--- src/rtl/alu_pkg.sv ---
// Shared definitions for the ALU result latch slice: FSM encoding, flag bit
// positions, history depth and the history read-index helper.
// Pure declarations; no latency or flow control of its own.
package alu_pkg;

  // Debounce FSM state encoding
  localparam logic [1:0] ST_IDLE     = 2'd0;
  localparam logic [1:0] ST_ARMED    = 2'd1;
  localparam logic [1:0] ST_CAPTURE  = 2'd2;
  localparam logic [1:0] ST_WAIT_REL = 2'd3;

  // Bit positions inside the {Ze, N, C, V} flag nibble
  localparam int FLAG_Z = 3;
  localparam int FLAG_N = 2;
  localparam int FLAG_C = 1;
  localparam int FLAG_V = 0;

  // History ring depth; pointer arithmetic relies on this being 4 (2-bit wrap)
  localparam int HIST_DEPTH = 4;

  // Index of the entry hist_sel steps back from the newest capture.
  // wp points at the next slot to write, so the newest entry is wp-1.
  function automatic logic [1:0] hist_rd_idx(input logic [1:0] wp,
                                             input logic [1:0] sel);
    return wp - 2'd1 - sel;
  endfunction

endpackage

--- src/rtl/btn_debounce.sv ---
// Synchronizes and debounces the raw step button into a single capture pulse.
// Latency: pulse asserted DEBOUNCE_CYCLES+3 cycles after a clean raw rising edge.
// No backpressure: one pulse per accepted press; release must settle before re-arm.
module btn_debounce
  import alu_pkg::*;
#(
  parameter int DEBOUNCE_CYCLES = 1000
) (
  input  logic clk,
  input  logic reset,
  input  logic step_btn,
  output logic capture_pulse,
  output logic busy
);

  localparam logic [15:0] DB_LIMIT   = 16'(DEBOUNCE_CYCLES);
  localparam logic [15:0] DB_REL_END = 16'(DEBOUNCE_CYCLES - 1);

  logic        sync_1;
  logic        btn_s;
  logic [1:0]  state;
  logic [1:0]  state_nxt;
  logic [15:0] cnt;
  logic [15:0] cnt_nxt;

  // Two-flop synchronizer for the asynchronous button input
  always_ff @(posedge clk) begin
    if (reset) begin
      sync_1 <= 1'b0;
      btn_s  <= 1'b0;
    end else begin
      sync_1 <= step_btn;
      btn_s  <= sync_1;
    end
  end

  // Next-state and counter logic for press/release debouncing
  always_comb begin
    state_nxt = state;
    cnt_nxt   = cnt;
    case (state)
      ST_IDLE: begin
        cnt_nxt = 16'd0;
        if (btn_s) begin
          state_nxt = ST_ARMED;
          cnt_nxt   = 16'd1;
        end
      end
      ST_ARMED: begin
        if (!btn_s) begin
          state_nxt = ST_IDLE;
          cnt_nxt   = 16'd0;
        end else if (cnt == DB_LIMIT) begin
          state_nxt = ST_CAPTURE;
        end else begin
          cnt_nxt = cnt + 16'd1;
        end
      end
      ST_CAPTURE: begin
        state_nxt = ST_WAIT_REL;
        cnt_nxt   = 16'd0;
      end
      ST_WAIT_REL: begin
        // Any high sample during release restarts the settle count
        if (btn_s) begin
          cnt_nxt = 16'd0;
        end else if (cnt == DB_REL_END) begin
          state_nxt = ST_IDLE;
          cnt_nxt   = 16'd0;
        end else begin
          cnt_nxt = cnt + 16'd1;
        end
      end
      default: begin
        state_nxt = ST_IDLE;
        cnt_nxt   = 16'd0;
      end
    endcase
  end

  // State, counter and registered busy flag
  always_ff @(posedge clk) begin
    if (reset) begin
      state <= ST_IDLE;
      cnt   <= 16'd0;
      busy  <= 1'b0;
    end else begin
      state <= state_nxt;
      cnt   <= cnt_nxt;
      busy  <= (state_nxt != ST_IDLE);
    end
  end

  // Capture strobe is a straight decode of the state register
  assign capture_pulse = (state == ST_CAPTURE);

endmodule

--- src/rtl/alu_result_latch.sv ---
// Latches ALU result/flags on a debounced step and keeps a 4-deep result history.
// Latency: outputs update DEBOUNCE_CYCLES+4 cycles after a clean button edge.
// No backpressure: ALU inputs are sampled only in the capture cycle, ignored otherwise.
module alu_result_latch
  import alu_pkg::*;
#(
  parameter int DEBOUNCE_CYCLES = 1000
) (
  input  logic       clk,
  input  logic       reset,
  input  logic       step_btn,
  input  logic [3:0] alu_y,
  input  logic [3:0] alu_flags,
  input  logic [1:0] hist_sel,
  output logic [3:0] acc_out,
  output logic [3:0] flags_out,
  output logic [3:0] disp_out,
  output logic [7:0] step_count,
  output logic       busy
);

  logic       capture_pulse;
  logic [3:0] hist [HIST_DEPTH];
  logic [1:0] wp;

  btn_debounce #(
    .DEBOUNCE_CYCLES(DEBOUNCE_CYCLES)
  ) u_debounce (
    .clk           (clk),
    .reset         (reset),
    .step_btn      (step_btn),
    .capture_pulse (capture_pulse),
    .busy          (busy)
  );

  // Accumulator, flags and capture counter update once per accepted press
  always_ff @(posedge clk) begin
    if (reset) begin
      acc_out    <= 4'd0;
      flags_out  <= 4'd0;
      step_count <= 8'd0;
    end else if (capture_pulse) begin
      acc_out    <= alu_y;
      flags_out  <= alu_flags;
      step_count <= step_count + 8'd1;
    end
  end

  // History ring: write at wp, then advance; 2-bit wp wraps mod 4 naturally
  always_ff @(posedge clk) begin
    if (reset) begin
      for (int i = 0; i < HIST_DEPTH; i++) begin
        hist[i] <= 4'd0;
      end
      wp <= 2'd0;
    end else if (capture_pulse) begin
      hist[wp] <= alu_y;
      wp       <= wp + 2'd1;
    end
  end

  // Display readout: hist_sel steps back from the newest capture
  always_comb begin
    disp_out = hist[hist_rd_idx(wp, hist_sel)];
  end

endmodule

--- config.mk ---
export PLATFORM = ihp-sg13g2
export DESIGN_NAME = alu_result_latch
export DESIGN_NICKNAME = d
export VERILOG_FILES = /design/src/rtl/alu_pkg.sv /design/src/rtl/btn_debounce.sv /design/src/rtl/alu_result_latch.sv
export SDC_FILE = /design/constraint.sdc
export NUM_CORES = 1
export LEC_CHECK = 0
export ABC_AREA = 0
export BUFFER_PORTS_ARGS = -buffer_cell sg13g2_buf_4
export CORE_ASPECT_RATIO = 1.25
export CORE_MARGIN = 25
export CORE_UTILIZATION = 53
export CTS_BUF_LIST = sg13g2_buf_4 sg13g2_buf_8
export DETAILED_ROUTE_END_ITERATION = 12
export PLACE_DENSITY = 0.76
export SETUP_SLACK_MARGIN = 0.1
export SYNTH_ARGS = -nofsm -noshare
export SYNTH_HDL_FRONTEND = slang
export SYNTH_HIERARCHICAL = 1
export SYNTH_SLANG_ARGS = --single-unit
--- constraint.sdc ---
create_clock -name clk -period 1.45 [get_ports clk]
set_input_delay 0.435 -clock clk [delete_from_list [all_inputs] [get_ports clk]]
set_output_delay 0.435 -clock clk [all_outputs]
set_load 0.02 [all_outputs]
[Yosys cells after proc, flatten, opt, wreduce, memory -nomap -nowiden]
Memories as Yosys holds them, arrays and structs flattened.
Cells that the tools add are included.
Word-level totals
  flip-flop bits (word level): 39
  bits in latches: 0
  bits in writable memories: 16
  ROM bits: 0
  output and inout bits: 21
  word-level logic and storage cells: 44
  memories kept: 1
Operators by class
  $add $sub $neg: 5
  multiply operators: 0
  div/mod/pow operators: 0
  order comparisons: 0
  eq/ne operators: 6
  shift-type cells: 0
  muxes and demuxes: 20
  bitwise logic cells: 0
  reduce and logical (&&, ||, !) cells: 3
Memories
  hist: depth 4, bits a word 4, read ports 1, clocked after memory_dff 0, write ports 4, line alu_result_latch.sv:23  | logic [3:0] hist [HIST_DEPTH];
Operators with widths (number)
  two-way mux 16 bit: 4
  case mux 16 bit (4 select lines): 1
  equality test 16 x 10 -> 1 bit, second input constant: 2
  adder 16 x 1 -> 16 bit, second input constant: 1
  two-way mux 2 bit: 6
  adder 8 x 1 -> 8 bit, second input constant: 1
  case mux 2 bit (4 select lines): 1
  two-way mux 1 bit: 7
  equality test 2 bit, second input constant: 2
  two-way mux 4 bit: 1
  OR reduction 4 bit: 1
  != test 3 bit, second input constant: 1
  adder 2 x 1 -> 2 bit, second input constant: 1
  equality test 2 x 1 -> 1 bit, second input constant: 1
  logical NOT 2 bit: 1
  nonzero test 2 bit: 1
  subtractor 2 x 1 -> 2 bit, second input constant: 1
  subtractor 2 bit: 1

[Longest topological paths before layout]
  depth in word-level cells: 6
  gate-level depth with buffers: 7

[Modules after synthesis]
Netlist, hierarchy kept.
By module, submodules not included
  alu_result_latch: instances 1, cells an instance 172, area each 3084.5 µm², seq. area each 1665.6 µm²
  btn_debounce: instances 1, cells an instance 105, area each 1870.6 µm², seq. area each 1028.8 µm²

[Worst setup path before layout]
OpenSTA, ideal clock, no wires.
  kind: input port to output port
  start: in hist_sel[1]
  end: out disp_out[0]
  arrival time: 1.082 ns
  data required time: 1.015 ns
  setup slack: -0.067 ns
  stages: 4
  cells stage by stage: xnor2_1 mux2_2 nor3_1 nor3_2
Between the ends
  longest elaborated chain between the ends: 2
RTL lines
  start, declared: line alu_result_latch.sv:14  | input logic [1:0] hist_sel,
  subtractor 2 bit: line alu_pkg.sv:25  | return wp - 2'd1 - sel;
  memory (4 x 4 bit)
  end, declared: line alu_result_latch.sv:17  | output logic [3:0] disp_out,
Every way passes these cells.

[Worst setup path in the final report]
  start: in hist_sel[1]
  end: out disp_out[1]
Same word-level chain as after synthesis.

==> impl_results.md <==
- Max VDD drop: 7.01 mV
- Slew at the pin closest to its max-slew limit: 0.234 ns
- Total die area: 0.0216 sq mm
- Core area: 0.00909 sq mm
- Status: complete, but fails checks
- CP bufs+invs: 3
- CP Class: in -> out
- Post-synthesis register bit count: 55
- Vias in the first global route: 2143
- GRT Overall Usage: 0.0571
- Clk slew on worst S/H paths: 0.05 ns
- H-tree depth: 3
- Max_slew headroom: 0.907
- Final period util: 1.09
- Post-synth top area cell: dfrbpq_1
- Final hold vios: 0
- DRC: 0
- Die Y: 158 microns
- RSZ-0062 raised after global routing: yes
- Setup violators final: 4
- Prevailing post-synth register cell: dfrbpq_1
- Pin count of the biggest net entering global routing: 9
- Largest cells by area after synthesis: dfrbpq_1 54%, nor2_1 5.9%, nand2_1 5.0%, a21oi_1 4.4%, xnor2_1 3.8%
- CP top delay family: buffers and inverters
- Setup crit end kind: primary output
- Failing checks: negative setup slack
- Max Fclk: 635 MHz
- Maximum fanout along the worst path: 7
- Width of the die: 136 microns
- Total global routing overflow: 0
- Final Skew: 0.00459 ns
- Synthesis Warnings: 4
- DR vias/cell: 5.33
- Share of the synthesized area in the top cell type: 0.544
- PortBufs: 33
- Wirelength, routed: 8250 microns
- Req. time, crit path: 1.02 ns
- CTS tree: built
- Routed wl Metal3: 2850 microns
- Wl on Metal2: 5240 microns
- Vias: 2063
- CTS Buf Count: 9
- Drt first pass iters: 5
- Clock sink total: 55
- Final Net Count: 401
- Non-filler instance count after layout: 387
- Finished Core Util: 0.672
- Pre-CTS setup slack: -0.152 ns
- Routed length on Metal4: 156 microns
- Sequential fraction of the synthesis area: 0.544
- Post-placement cell count: 376
- Initial Util: 0.545
- Crit start category: primary input
- Worst Path Arrival: 1.14 ns
- DRT antenna net count: 0
- PD cells: 440 mW/mm^2
- Hold WC Path Type: reg -> reg
- First-pass GRT wire length: 13700 microns
- Post-Route Setup TNS: -0.430 ns
- Initial antenna violation count: 0
- Tapcell Cnt: 0
- Layout cell share with drive strength beyond 1: 0.176
- DR WL/cell: 21.3 microns
- Worst path cell trace: buf_16 -> xnor2_1 -> buf_8 -> mux2_2 -> nor2_2 -> nor3_2 -> buf_4
- Final Worst Setup Slack: -0.125 ns
- Cell count after synthesis: 277
- Commonest non-fill, non-tap cells in the layout: 55 x tiehi, 54 x dfrbpq_1, 42 x buf_4, 35 x nor2_1, 34 x nand2_1
- Detailed placement HPWL: 6670 microns
- Post-synth cell types: 29
- I/O pin count: 34
- CP peak stage delay: 0.18 ns
- Leakage: 222 nW
- Clock period minus worst slack: 1.58 ns
- ANT cells: 0
- Commonest non-fill, non-tap cell in the layout: tiehi
- FP Rows: 28
- Max-fanout violation count: 0
- Root Driver: buf_4
- P&R area growth vs syn: 23.3%
- Avg Inst Size Synth: 17.9 sq um
- Mapped Area: 0.00496 sq mm
- Pwr Total: 0.00269 W
- CP max-delay cell: mux2_2
- Max Root-Sink Buffers: 2
- Skew-Pair Late Insertion Delay: 0.23 ns
- Pins Over Slew Limit: 0
- Routability cong.: 0.458
- Max cap viols: 0
- DR iter-0 viols: 157
==> report_power, final <==
part | internal [W] | switching (W)
combinational | 0.0000509 | 0.0000579
clock | 0.000231 | 0.000298
sequential | 0.00205 | 0.00000341
total | 0.00233 | 0.000359
==> sequential cells by signal (all words and copies together), names as in the netlist <==
| name | cells |
|---|---|
| u_debounce/busy | 1 |
| u_debounce/sync_1 | 1 |
| wp | 2 |
| u_debounce/cnt | 16 |
| hist | 16 |
| acc_out | 4 |
| flags_out | 4 |
| step_count | 8 |
| u_debounce/btn_s | 1 |
| u_debounce/state | 2 |
==> final timing paths <==
path | depth (start not counted) | slack, ns | startpoint | endpoint
max | 7 | -0.13 | hist_sel[1] | disp_out[1]
min reg2reg | 1 | 0.26 | u_debounce/sync_1 | u_debounce/btn_s
min | 1 | 0.26 | u_debounce/sync_1 | u_debounce/btn_s
max reg2reg | 5 | 0.23 | u_debounce/cnt[0] | u_debounce/cnt[15]
==> cell type report <==
class / instances / area, sq um
fillers: 433 / 2980
flip-flops and latches: 55 / 2700
multi-input cells: 203 / 2130
repair buffers: 57 / 711
tie cells: 55 / 399
clock buffers: 9 / 131
inverters: 7 / 38.1
clock inverters: 1 / 5.44
==> per-layer routing <==
layer | GRT usage | up-vias | share of wire
Metal1 | - | 1136 | -
Metal2 | 0.167 | 898 | 0.64
Metal3 | 0.0720 | 29 | 0.35
Metal4 | 0.00108 | 0 | 0.019
Metal5 | 0 | - | 0
==> cells by family (layout without fill, tap and decap cells) <==
| group | after synthesis | in the layout | synth area share |
|---|---|---|---|
| AND/OR/NAND/NOR | 131 | 131 | 0.231 |
| other | 2 | 55 | 0.00293 |
| XOR/XNOR | 25 | 25 | 0.0732 |
| flip-flops | 55 | 55 | 0.544 |
| buffers and inverters | 17 | 74 | 0.0341 |
| multiplexers | 13 | 13 | 0.0494 |
| AO/OA/AOI/OAI | 34 | 34 | 0.0655 |
==> metrics by stage <==
step | hold WS [ns] | area (sq um)
6_report | 0.264 | 6110
5_1_grt | 0.283 | 6110
4_1_cts | 0.268 | 6080
3_5_place_dp | 0.255 | 5900
3_3_place_gp | 0.250 | 5900
2_1_floorplan | 0.243 | 5360
==> Yosys cell counts (3+ instances only) <==
cell type	n
dfrbpq_1	55
nor2_1	40
nand2_1	34
a21oi_1	24
xnor2_1	13
nor2b_1	12
xor2_1	12
nand2b_1	9
mux2_1	8
inv_1	7
nand3_1	7
buf_1	6
nor3_1	6
nor3_2	6
o21ai_1	6
mux2_2	5
and4_1	4
nand4_1	4
a21o_1	3
==> timing repair <==
action	CTS	global route
gates resized for setup	6	4
hold buffers	0	0
pin swaps	6	5
setup buffers	0	1
setup endpoints to repair	4	10
(Power assumes the default switching activity.)
